==> config.mk <==
export PLATFORM = asap7
export DESIGN_NAME = cpu_control
export DESIGN_NICKNAME = d
export VERILOG_FILES = /design/src/rtl/cpu_ctrl_pkg.sv /design/src/rtl/instr_class_decode.sv /design/src/rtl/cpu_control.sv
export SDC_FILE = /design/constraint.sdc
export NUM_CORES = 1
export LEC_CHECK = 0
export BUFFER_PORTS_ARGS = -buffer_cell BUFx2_ASAP7_75t_R
export CORE_MARGIN = 2
export CORE_UTILIZATION = 46
export CORNER = TC
export CTS_CLUSTER_SIZE = 25
export DETAILED_ROUTE_END_ITERATION = 12
export PLACE_DENSITY = 0.8
export SYNTH_ARGS = -nofsm -noshare
export SYNTH_HDL_FRONTEND = slang
export SYNTH_SLANG_ARGS = --single-unit
==> constraint.sdc <==
# times in ps, capacitances in fF
create_clock -name clk -period 326 [get_ports clk]
set_clock_uncertainty 15 [all_clocks]
set_input_delay 32.6 -clock clk [delete_from_list [all_inputs] [get_ports clk]]
set_output_delay 32.6 -clock clk [all_outputs]
set_load 1 [all_outputs]
==> src/rtl/cpu_ctrl_pkg.sv <==
// ---------------------------------------------------------------------------
// cpu_ctrl_pkg
//   Shared definitions for the CPU control unit:
//     state_t        - control FSM states
//     instr_class_t  - instruction classes produced by instr_class_decode
//     OP_* / EXT_*   - primary opcode (instr[15:12]) and extended opcode
//                      (instr[7:4]) values the control unit distinguishes
//     ALU_*          - ALU operation codes that select PSR flag groups
//     PC_SEL_*       - next-PC source encodings
//     WB_SEL_*       - register write-back source encodings
//     ADDR_SEL_*     - memory address source encodings
// ---------------------------------------------------------------------------
package cpu_ctrl_pkg;

    typedef enum logic [2:0] {
        ST_FETCH  = 3'd0,
        ST_DECODE = 3'd1,
        ST_EXEC   = 3'd2,
        ST_MEM_RD = 3'd3,
        ST_MEM_WR = 3'd4,
        ST_HALT   = 3'd5
    } state_t;

    typedef enum logic [2:0] {
        CLS_NOP   = 3'd0,
        CLS_ALU   = 3'd1,
        CLS_LOAD  = 3'd2,
        CLS_STOR  = 3'd3,
        CLS_JCOND = 3'd4,
        CLS_BCOND = 3'd5
    } instr_class_t;

    // Primary opcodes
    localparam logic [3:0] OP_REG_ALU = 4'b0000;
    localparam logic [3:0] OP_MEM_JMP = 4'b0100;
    localparam logic [3:0] OP_BCOND   = 4'b1100;

    // Extended opcodes under OP_MEM_JMP
    localparam logic [3:0] EXT_LOAD   = 4'b0000;
    localparam logic [3:0] EXT_STOR   = 4'b0100;
    localparam logic [3:0] EXT_JCOND  = 4'b1100;

    // ALU operations with flag side effects (ext for register form,
    // op for immediate form)
    localparam logic [3:0] ALU_ADD    = 4'b0101;
    localparam logic [3:0] ALU_SUB    = 4'b1001;
    localparam logic [3:0] ALU_CMP    = 4'b1011;

    // Next-PC source
    localparam logic [1:0] PC_SEL_INC  = 2'b00;
    localparam logic [1:0] PC_SEL_DISP = 2'b01;
    localparam logic [1:0] PC_SEL_REG  = 2'b10;

    // Write-back source
    localparam logic WB_SEL_ALU = 1'b0;
    localparam logic WB_SEL_MEM = 1'b1;

    // Memory address source
    localparam logic ADDR_SEL_PC  = 1'b0;
    localparam logic ADDR_SEL_REG = 1'b1;

    localparam logic [15:0] INSTR_HALT = 16'h0000;

    // Immediate-form ALU opcodes: 0001-0011 and 0101-1011
    function automatic logic is_imm_alu_op(input logic [3:0] op);
        return ((op >= 4'd1) && (op <= 4'd3)) || ((op >= 4'd5) && (op <= 4'd11));
    endfunction

endpackage

==> src/rtl/instr_class_decode.sv <==
// ---------------------------------------------------------------------------
// instr_class_decode
//   Purely combinational instruction classifier for the control FSM.
//   Ports:
//     instr    in  16  instruction register contents
//     cls      out  3  instruction class (instr_class_t)
//     of_grp   out  1  ALU op updates the overflow flag group (ADD/SUB)
//     cmp_grp  out  1  ALU op is CMP: updates compare + zero groups and
//                      suppresses register write-back
//     is_halt  out  1  instruction is the all-zero HALT encoding
// ---------------------------------------------------------------------------
module instr_class_decode
    import cpu_ctrl_pkg::*;
(
    input  logic [15:0]  instr,
    output instr_class_t cls,
    output logic         of_grp,
    output logic         cmp_grp,
    output logic         is_halt
);

    logic [3:0] op;
    logic [3:0] ext;
    logic [3:0] alu_code;

    assign op  = instr[15:12];
    assign ext = instr[7:4];

    always_comb begin
        cls      = CLS_NOP;
        alu_code = '0;
        of_grp   = 1'b0;
        cmp_grp  = 1'b0;
        is_halt  = (instr == INSTR_HALT);

        case (op)
            OP_REG_ALU: begin
                cls      = CLS_ALU;
                alu_code = ext;
            end
            OP_MEM_JMP: begin
                case (ext)
                    EXT_LOAD:  cls = CLS_LOAD;
                    EXT_STOR:  cls = CLS_STOR;
                    EXT_JCOND: cls = CLS_JCOND;
                    default:   cls = CLS_NOP;
                endcase
            end
            OP_BCOND: cls = CLS_BCOND;
            default: begin
                if (is_imm_alu_op(op)) begin
                    cls      = CLS_ALU;
                    alu_code = op;
                end
            end
        endcase

        if (cls == CLS_ALU) begin
            of_grp  = (alu_code == ALU_ADD) || (alu_code == ALU_SUB);
            cmp_grp = (alu_code == ALU_CMP);
        end

        // The all-zero word would otherwise decode as a register ALU op;
        // when it is not taken as HALT it must behave as a plain NOP.
        if (is_halt) begin
            cls     = CLS_NOP;
            of_grp  = 1'b0;
            cmp_grp = 1'b0;
        end
    end

endmodule

==> src/rtl/cpu_control.sv <==
// ---------------------------------------------------------------------------
// cpu_control
//   Multi-cycle control FSM: FETCH -> DECODE -> EXEC [-> MEM_RD/MEM_WR]
//   with a terminal HALT state. All outputs are combinational from the
//   current state, instr, mem_ack and cond_met, and are forced low while
//   reset_n is low.
//   Parameter:
//     HALT_EN   1: instr 16'h0000 enters HALT; 0: it executes as a NOP
//   Ports:
//     clk       in   1  clock, rising edge
//     reset_n   in   1  asynchronous active-low reset
//     instr     in  16  instruction register contents
//     mem_ack   in   1  memory completes current request this cycle
//     cond_met  in   1  branch condition true
//     mem_req   out  1  memory request strobe
//     mem_we    out  1  memory write qualifier
//     addr_sel  out  1  address source: 0 = PC, 1 = Raddr
//     pc_en     out  1  PC load enable
//     instr_en  out  1  instruction register load enable
//     pc_sel    out  2  next PC: 00 PC+1, 01 PC+disp8, 10 Rtarget
//     rf_wr_en  out  1  register file write enable
//     wb_sel    out  1  write-back source: 0 = ALU, 1 = memory
//     cmp_f_en  out  1  compare flag group enable
//     of_f_en   out  1  overflow flag group enable
//     z_f_en    out  1  zero flag group enable
//     halted    out  1  high while in HALT
// ---------------------------------------------------------------------------
module cpu_control
    import cpu_ctrl_pkg::*;
#(
    parameter bit HALT_EN = 1'b1
) (
    input  logic        clk,
    input  logic        reset_n,
    input  logic [15:0] instr,
    input  logic        mem_ack,
    input  logic        cond_met,
    output logic        mem_req,
    output logic        mem_we,
    output logic        addr_sel,
    output logic        pc_en,
    output logic        instr_en,
    output logic [1:0]  pc_sel,
    output logic        rf_wr_en,
    output logic        wb_sel,
    output logic        cmp_f_en,
    output logic        of_f_en,
    output logic        z_f_en,
    output logic        halted
);

    state_t       state;
    state_t       state_next;
    instr_class_t cls;
    logic         of_grp;
    logic         cmp_grp;
    logic         is_halt;

    instr_class_decode u_decode (
        .instr   (instr),
        .cls     (cls),
        .of_grp  (of_grp),
        .cmp_grp (cmp_grp),
        .is_halt (is_halt)
    );

    always_ff @(posedge clk or negedge reset_n) begin
        if (!reset_n) begin
            state <= ST_FETCH;
        end else begin
            state <= state_next;
        end
    end

    always_comb begin
        state_next = state;
        mem_req    = 1'b0;
        mem_we     = 1'b0;
        addr_sel   = ADDR_SEL_PC;
        pc_en      = 1'b0;
        instr_en   = 1'b0;
        pc_sel     = PC_SEL_INC;
        rf_wr_en   = 1'b0;
        wb_sel     = WB_SEL_ALU;
        cmp_f_en   = 1'b0;
        of_f_en    = 1'b0;
        z_f_en     = 1'b0;
        halted     = 1'b0;

        case (state)
            ST_FETCH: begin
                mem_req  = 1'b1;
                addr_sel = ADDR_SEL_PC;
                if (mem_ack) begin
                    instr_en   = 1'b1;
                    state_next = ST_DECODE;
                end
            end

            ST_DECODE: begin
                if (HALT_EN && is_halt) begin
                    state_next = ST_HALT;
                end else begin
                    state_next = ST_EXEC;
                end
            end

            ST_EXEC: begin
                state_next = ST_FETCH;
                case (cls)
                    CLS_ALU: begin
                        rf_wr_en = !cmp_grp;
                        wb_sel   = WB_SEL_ALU;
                        pc_en    = 1'b1;
                        pc_sel   = PC_SEL_INC;
                        of_f_en  = of_grp;
                        cmp_f_en = cmp_grp;
                        z_f_en   = cmp_grp;
                    end
                    CLS_BCOND: begin
                        pc_en  = 1'b1;
                        pc_sel = cond_met ? PC_SEL_DISP : PC_SEL_INC;
                    end
                    CLS_JCOND: begin
                        pc_en  = 1'b1;
                        pc_sel = cond_met ? PC_SEL_REG : PC_SEL_INC;
                    end
                    CLS_LOAD: state_next = ST_MEM_RD;
                    CLS_STOR: state_next = ST_MEM_WR;
                    default: begin
                        pc_en  = 1'b1;
                        pc_sel = PC_SEL_INC;
                    end
                endcase
            end

            ST_MEM_RD: begin
                mem_req  = 1'b1;
                addr_sel = ADDR_SEL_REG;
                if (mem_ack) begin
                    rf_wr_en   = 1'b1;
                    wb_sel     = WB_SEL_MEM;
                    pc_en      = 1'b1;
                    pc_sel     = PC_SEL_INC;
                    state_next = ST_FETCH;
                end
            end

            ST_MEM_WR: begin
                mem_req  = 1'b1;
                mem_we   = 1'b1;
                addr_sel = ADDR_SEL_REG;
                if (mem_ack) begin
                    pc_en      = 1'b1;
                    pc_sel     = PC_SEL_INC;
                    state_next = ST_FETCH;
                end
            end

            ST_HALT: begin
                halted = 1'b1;
            end

            default: state_next = ST_FETCH;
        endcase

        // The register already sits in FETCH during reset, but FETCH drives
        // mem_req; gate everything so nothing is requested until release.
        if (!reset_n) begin
            mem_req  = 1'b0;
            mem_we   = 1'b0;
            addr_sel = ADDR_SEL_PC;
            pc_en    = 1'b0;
            instr_en = 1'b0;
            pc_sel   = PC_SEL_INC;
            rf_wr_en = 1'b0;
            wb_sel   = WB_SEL_ALU;
            cmp_f_en = 1'b0;
            of_f_en  = 1'b0;
            z_f_en   = 1'b0;
            halted   = 1'b0;
        end
    end

endmodule

# Word-level counts from Yosys, hierarchy flattened
# Cells that the tools add are included.
[word_totals]
reg_bits = 3
inputBits = 20
output_inout_bits = 13
word_cells = 85
[classes]
order_cmp = 4
eq_ne = 20
muxes = 45
bitwise = 1
reduce_logical = 14
[op_table]
columns = ["cell", "count"]
rows = [
  ["two-way mux 1 bit", 29],
  ["one-hot mux 3 bit (3 select lines)", 2],
  ["== test 4 bit, second input constant", 4],
  ["logical NOT 16 bit", 1],
  ["one-hot mux 3 bit (5 select lines)", 1],
  ["== test 3 x 2 -> 1 bit, second input constant", 4],
  ["== test 3 bit, second input constant", 4],
  ["== test 4 x 3 -> 1 bit, second input constant", 3],
  ["two-way mux 3 bit", 4],
  ["== test 3 x 1 -> 1 bit, second input constant", 3],
  ["logical NOT 4 bit", 2],
  ["one-hot mux 4 bit (2 select lines)", 1],
  ["two-way mux 2 bit", 3],
  ["one-hot mux 3 bit (2 select lines)", 1],
  ["OR reduction 2 bit", 3],
  ["greater-or-equal comparator 4 x 1 -> 1 bit, second input constant", 1],
  ["greater-or-equal comparator 4 x 3 -> 1 bit, second input constant", 1],
  ["<= comparator 4 x 2 -> 1 bit, second input constant", 1],
  ["<= comparator 4 bit, second input constant", 1],
  ["two-way mux 4 bit", 1],
  ["one-hot mux 1 bit (2 select lines)", 2],
  ["one-hot mux 2 bit (2 select lines)", 1],
  ["logical NOT 3 bit", 1],
  ["AND reduction 3 bit", 1],
  ["other kinds (7)", 9],
]

# Logic depth before layout (Yosys ltp)
# Gate-level depths: netlist of the first run.
[logic_depth]
ltp_word = 12
ltp_mapped = 7
mapped_depth_nobuf = 5

# Cells and area by module
# From an unflattened synthesis of the first run, not the netlist that was laid out.
[unflattened]
hier_cells = 83
hier_area_um2 = 8.806
[modules_own_cells]
columns = ["mod", "n_inst", "cells_each", "area_per_inst_um2", "seq_area_each_um2"]
rows = [
  ["cpu_control", 1, 52, 5.919, 1.137],
  ["instr_class_decode", 1, 31, 2.887, 0.000],
]

# Least setup slack after synthesis of the first run
# No wires, ideal clock.
[synth_path]
kind = "flip-flop to output port"
startpoint = "reg state[1]"
endpoint = "out z_f_en"
t_arrival_ps = 240.6
required_time_ps = 278.4
slack_ps = 37.8
path_stages_with_launch = 7
path_buffers = 1
cell_sequence = "DFFASRHQNx1 INVx1 AND3x1 OA211x2 AND4x2 AND3x1 BUFx2"
[synth_via]
elab_chain_len = 3
[synth_lines]
columns = ["item", "line_no", "text"]
rows = [
  ["from (decl)", "cpu_control.sv:52", "state_t state;"],
  ["from (signal assigned)", "cpu_control.sv:71", "state <= state_next;"],
  ["== test 3 x 2 -> 1 bit", "--", ""],
  ["two-way mux 1 bit (2 in series)", "--", ""],
  ["to (decl)", "cpu_control.sv:48", "output logic z_f_en,"],
]
# No other way between the ends.

# Worst setup path after layout of the first run
[layout_path]
startpoint = "reg state[2]"
endpoint = "out of_f_en"
[layout_via]
elab_chain_len = 3
[layout_lines]
columns = ["item", "line_no", "text"]
rows = [
  ["== test 3 x 2 -> 1 bit", "cpu_control.sv:90", "case (state)"],
  ["two-way mux 1 bit", "cpu_control.sv:90", ""],
  ["two-way mux 1 bit", "cpu_control.sv:169", "if (!reset_n) begin"],
  ["to (decl)", "cpu_control.sv:47", "output logic of_f_en,"],
]
# No other way between the ends.

==> reports/metrics.yaml, run 1 <==
leakagePower_uw: 0.01118
synth_comb_area_leader: "simple AND/OR/NAND/NOR gates"
cp-end-kind: "output port"
switching_share_pct: 32.19
syn_avg_cell_area_um2: 0.1039
synthSimpleGateAreaFrac_pct: 47.89
cts_root_buffer: "BUFx2"
synth_flop_cell: "DFFASRHQNx1"
reg.largest.list: "state: 3 flops"
area_growth_pct: 44.38
internal-power_uw: 28.05
ys_warn_count: 1
r2r_cells: 5
arrival_ps: 268
worst_ep_required_time_ps: 278
fin_crit_sh_pct: 96.82
pwr-share-seq_pct: 19.9
seq_area_frac_synth_pct: 13.68
cts_buffers: 3
tightest_slew_ps: 59.93
die_y_um: 8.250
critical_path.max_fanout: 7
cts_tree: "done"
vdd_drop_max_v: 0.001467
cp-startpoint: "state[2]"
synth_area_um2: 8.311
dp_hpwl_um: 202.5
viasPerCell: 6.289
port_buffers: 32
fin_crit_ps: 315.6
htreeDepth: 1
wirelength_um: 237
num-nets-final: 140
ys_ff_latch: 3
synth-async-reset-ratio_pct: 100.0
die-area_um2: 68.06
dp.cells: 143
grt_use_total_pct: 4.159
drtIter0Drc: 45
drtPass1Iterations: 3
slew_headroom_pct: 81.27
diodes: 0
fmax_ghz: 3.168
critPathCapture: "of_f_en"
clock_latency_ps: 34
synthCells: 80
clock_sinks: 3
cap_violations: 0
power_density_mw_per_mm2: 3448
num_rows: 15
n_fill_cell: 113
worstReg2RegStart: "state[2]"
regMostFlops: "state"
final_common_cell: "BUFx2"
synth_compound_area_share_pct: 28.42
clkPwrFrac_pct: 42.8
core-area_um2: 16.84
synthAdderAreaFrac_pct: 0
final_cell_mix: "BUFx2 (38), AND3x1 (11), AND2x2 (9)"
synth-xor-area-share_pct: 1.930
clk_pin_slew_ps: 10
drc: 0
grt_pass1_wl_um: 369
rrSetupSlack_ps: 51
fin_setup_tns_ps: 0
vias: 937
combPwrFrac_pct: 37.3
final-setup-viol-count: 0
initial_core_util_pct: 49.35
switchingPower_uw: 13.32
finalWeightedCongestion: 0.4998
clockBufferDepth: 2
drive_above_1_share_pct: 53.78
final-max-slew-violation-count: 0
io_pins: 33
die_w_um: 8.250
avgRoutedWirePerCell_um: 1.591
status: "finished clean"
final-instance-count-excl-fill: 149
start_kind: "flop"
critPathKind: "reg -> out"
grt_max_degree: 10
synth.distinct_cells: 27
hold_viol_final: 0
grt_pass1_vias: 818
largest_reg_flops: 3
r2r_end: "state[2]"
antenna_left: 0
grt-ovfl-total: 0
rsz0062_at_grt: "false"
hold_class: "in -> async"
critical path, stage by stage, from the launching register on:
cell	delay (ps)
DFFASRHQNx1	77
AND3x1	37
OA211x2	32
AND4x2	38
AND4x1	31
BUFx2	20
cell type report:
type	count	area [µm²]	area share [%]
Clock buffer	4	0.2916	2.430
Inverter	10	0.4957	4.131
Multi-Input combinational cell	64	6.503	54.19
Sequential cell	3	1.137	9.478
Tap cell	30	0.8748	7.290
Tie cell	3	0.1312	1.094
Timing Repair Buffer	35	2.566	21.39
cell families after synthesis:
family,Yosys count
other cells,1
buf+inv,12
flops,3
xor+xnor,1
compound gates,21
simple gates,42
power by group through the flow:
stage	clock [µW]	sequential, µW	combinational [µW]
floorplan	0	8.37	8.25
global placement	0	8.36	14.9
detailed placement	0	8.36	15.0
CTS	17.9	8.23	15.4
global route	19.1	8.22	16.1
finish	17.7	8.23	15.4
worst min-delay path by stage:
stage / from / endpoint / slack (ps)
global placement: reset_n / state[1] / 16
detailed placement: reset_n / state[1] / 16
global route: reset_n / state[1] / 17
finish: reset_n / state[1] / 17
CTS: reset_n / state[1] / 16
floorplan: reset_n / state[0] / -4
stage by stage:
step | setup slack [ps] | power, µW | hold WS, ps | util (%) | cell area (µm²)
after floorplan | 37.79 | 16.61 | -3.563 | - | 8.398
after global placement | 38.40 | 23.22 | 16.39 | 68.57 | 11.55
after detailed placement | 36.24 | 23.33 | 16.24 | 68.57 | 11.55
after CTS | 6.707 | 41.51 | 16.18 | 71.17 | 11.98
after global routing | 3.905 | 43.38 | 16.55 | 71.26 | 12.00
final | 10.37 | 41.38 | 16.57 | 71.26 | 12.00
metal layers:
metal	GRT usage (%)	vias to the layer above	wire length, µm
M7	0	-	0
M6	0	0	0
M5	2.449	0	16
M4	3.204	15	41
M3	6.338	82	92
M2	8.759	468	86
M1	-	372	-
cells in the mapped netlist (2+ instances only):
cell	instances	share of area, %
AND2x2	9	9.5
AOI211x1	2	4.2
OR4x1	4	4.9
AND3x1	11	12
OA211x2	2	2.8
OA21x2	6	7.4
AO21x1	6	6.3
INVx1	9	4.7
OR2x2	2	2.1
AND5x1	2	2.8
NOR2x1	3	3.2
AND4x1	2	2.5
BUFx2	2	1.8
OR3x1	3	3.2
DFFASRHQNx1	3	14
NAND2x1	2	2.1
AND4x2	2	2.8
timing repair:
item                                    in CTS  in global routing
resized for setup                            0                  1
endpoints found under the hold margin        3                  0
setup buffers                                0                  0
endpoints found under the setup margin       0                  3
hold buffers                                 2                  0
No activity file was read; power rests on OpenSTA's default activity.
==> inputs of run 2 (changes only) <==
--- a/config.mk
+++ b/config.mk
@@ -5,13 +5,16 @@
 export SDC_FILE = /design/constraint.sdc
 export NUM_CORES = 1
 export LEC_CHECK = 0
+export ABC_AREA = 1
+export ABC_CLOCK_PERIOD_IN_PS = 326
 export BUFFER_PORTS_ARGS = -buffer_cell BUFx2_ASAP7_75t_R
 export CORE_MARGIN = 2
-export CORE_UTILIZATION = 46
+export CORE_UTILIZATION = 50
 export CORNER = TC
 export CTS_CLUSTER_SIZE = 25
 export DETAILED_ROUTE_END_ITERATION = 12
 export PLACE_DENSITY = 0.8
+export SETUP_SLACK_MARGIN = 15.0
 export SYNTH_ARGS = -nofsm -noshare
 export SYNTH_HDL_FRONTEND = slang
 export SYNTH_SLANG_ARGS = --single-unit
==> run 2 against run 1 <==
Effect of this change:
- design area grew 26%
- largest power group is now combinational cells
- clock power is essentially flat
- total power increased to 3.1 times the previous value
- first-iteration DRC count shrank 80%
- fmax rose by 6.7%
- cell count up 25%
==> reports/metrics.yaml, run 2 <==
port_buffers: 32  # unchanged
synthTopCellsByArea: "NOR2x1 (16%), NAND2x1 (11%), NOR2x2 (9.9%), DFFASRHQNx1 (9.6%), NAND2x2 (7.4%)"
wirelength_um: 233  # -1.7%
multi_input_area_um2: 8.967  # +38%
cp-end-kind: "output port"
final-max-slew-violation-count: 0  # unchanged
vias: 939  # +0.21%
synth_commonest_cells: "NOR2x1 (21), INVx1 (18), NAND2x1 (15)"
dp_hpwl_um: 225.9  # +12%
hold_viol_final: 0  # unchanged
critPathKind: "reg -> out"
cts_setup_buffers: 0  # unchanged
io_pins: 33  # unchanged
die-area_um2: 78.50  # +15%
fin_crit_ps: 295.7  # -19.93 ps
fin_setup_tns_ps: 0  # unchanged
diodes: 0  # unchanged
final_common_cell: "BUFx2"
r2r_end: "state[2]"
syn_avg_cell_area_um2: 0.1027  # -1.1%
largest_reg_flops: 3  # unchanged
grt-ovfl-total: 0  # unchanged
clock_sinks: 3  # unchanged
worst_ep_required_time_ps: 278  # about the same
slew_headroom_pct: 82.13  # +0.86 points
r2r_cells: 6  # +1
drtPass1Iterations: 2  # -1
hold_class: "in -> reg"
area_growth_pct: 28.52
initial_core_util_pct: 53.54  # +4.2 points
tightest_slew_ps: 57.20  # -2.738 ps
pre_cts_slack_ps: 62.74  # +26.50 ps
drive_above_1_share_pct: 42.76  # -11 points
synth_flop_cell: "DFFASRHQNx1"
viasPerCell: 5.048  # -20%
critical_path.max_fanout: 4  # -3
grt_pass1_wl_um: 414  # +12%
worstReg2RegStart: "state[0]"
seq_area_frac_synth_pct: 9.630  # -4.1 points
fin_ws_ps: 30.29  # +19.93 ps
antenna_left: 0  # unchanged
ys_warn_count: 1  # unchanged
core-area_um2: 22.06  # +31%
cap_violations: 0  # unchanged
regMostFlops: "state"
synth_area_um2: 11.81  # +42%
hold_depth: 3
synthDominantCellAreaShare_pct: 15.56  # +1.9 points
hold_path_startpoint: "mem_ack"
num_rows: 17  # +2
yosysTopAreaCell: "NOR2x1"
fmax_ghz: 3.382  # +6.7%
leakagePower_uw: 0.01169  # +4.6%
holdBufCountCts: 2  # unchanged
final-setup-viol-count: 0  # unchanged
fin_crit_sh_pct: 90.71  # -6.1 points
clockBufferDepth: 2  # unchanged
cts_tree: "done"
die_y_um: 8.860  # +7.4%
p_total_uw: 126.2  # +210%
ys_ff_latch: 3  # unchanged
synth.distinct_cells: 24  # -11%
synth.most_common_cell: "NOR2x1"
seq_area_um2: 1.137  # unchanged
rsz0062_at_grt: "false"
drc: 0  # unchanged
grt_max_degree: 8  # -2
die_w_um: 8.860  # +7.4%
num-nets-final: 173  # +24%
status: "finished clean"
cpMaxStageDelayCell: "DFFASRHQNx1"
rrSetupSlack_ps: 81  # +30 ps
n_fill_cell: 143  # +27%
htreeDepth: 1  # unchanged
final_cell_mix: "BUFx2 (38), NOR2x1 (21), INVx1 (18)"
grt_pass1_vias: 981  # +20%
cts_resized: 0  # unchanged
grt_use_total_pct: 3.930  # -0.23 points
path_cells: "INVx1 > AND4x1 > NAND2x2 > NOR2x2 > NAND2x2 > NOR2x1 > BUFx2"
synthCells: 115  # +44%
vdd_drop_max_v: 0.004655  # +220%
finalWeightedCongestion: 0.4737  # -5.2%
synth-async-reset-ratio_pct: 100.0  # unchanged
min_to: "state[0]"
cts_buffers: 3  # unchanged
avgRoutedWirePerCell_um: 1.253  # -21%
clk_pin_slew_ps: 9  # about the same
cts_root_buffer: "BUFx2"
clock_latency_ps: 34  # about the same
reg.largest.list: "state: 3 flops"
arrival_ps: 248  # -20 ps
start_kind: "flop"
path_common_cell: "NAND2x2"
power_density_mw_per_mm2: 8318  # +140%
drtIter0Drc: 9  # -80%
cpPeakStageDelay_ps: 69  # -7 ps
[run 2: cell types whose count changed after synthesis, sizes merged, moves of 3 or more]
cell	previous run	this run
OAI21	0	6
AOI21	0	7
AO21	7	3
NOR2	3	29
AND4	4	1
OR4	4	0
AND3	11	2
NAND2	2	21
OA21	6	0
INV	10	24
[run 2: worst max-delay path: cells and delay by family (launching register included)]
| kind | cells | cell delay, ps |
|---|---|---|
| simple gates | 5 | 98 |
| buf+inv | 2 | 46 |
| flops | 1 | 69 |
[run 2: through the flow]
step	area, µm²	cells	util, %	hold slack, ps
after floorplan	11.90	117	-	-3.563
after global placement	14.74	180	66.82	15.36
after detailed placement	14.74	180	66.82	15.59
after CTS	15.18	186	68.80	12.64
after global routing	15.18	186	68.80	11.65
final	15.18	186	68.80	12.79
[run 2: cell type report]
| type | count | area share (%) |
|---|---|---|
| Clock buffer | 4 | 1.921 |
| Inverter | 24 | 7.781 |
| Multi-Input combinational cell | 84 | 59.08 |
| Sequential cell | 3 | 7.493 |
| Tap cell | 34 | 6.532 |
| Tie cell | 3 | 0.8646 |
| Timing Repair Buffer | 34 | 16.33 |
[run 2: worst max path at each step]
stage,startpoint,endpoint,slack (ps),cells past startpoint
floorplan,state[1],z_f_en,73,7
global placement,instr[14],cmp_f_en,65,9
detailed placement,instr[14],cmp_f_en,63,9
CTS,state[1],cmp_f_en,29,7
global route,state[1],cmp_f_en,18,7
finish,state[1],cmp_f_en,30,7
[run 2: report_power, final]
| group | internal (µW) | switching (µW) | leakage (µW) |
|---|---|---|---|
| clock | 12.2 | 5.30 | 0.000273 |
| sequential | 17.4 | 7.43 | 0.000497 |
| combinational | 34.6 | 49.4 | 0.0109 |
[run 2: per-layer routing]
layer / track usage, % / wire length, µm / vias up
M5: 2.003 / 17 / 0
M6: 0 / 0 / 0
M1: - / - / 416
M7: 0 / 0 / -
M3: 7.514 / 99 / 49
M2: 7.783 / 86 / 461
M4: 1.874 / 30 / 13
[run 2: kinds of logic (layout without fill, tap and decap cells)]
kind of cell	after synthesis	in the layout	synth area share [%]
buffers and inverters	27	62	14.07
DFF	3	3	9.630
other	1	3	0.3704
AOI/OAI and AO/OA	17	17	16.30
and+or+nand+nor	67	67	59.63
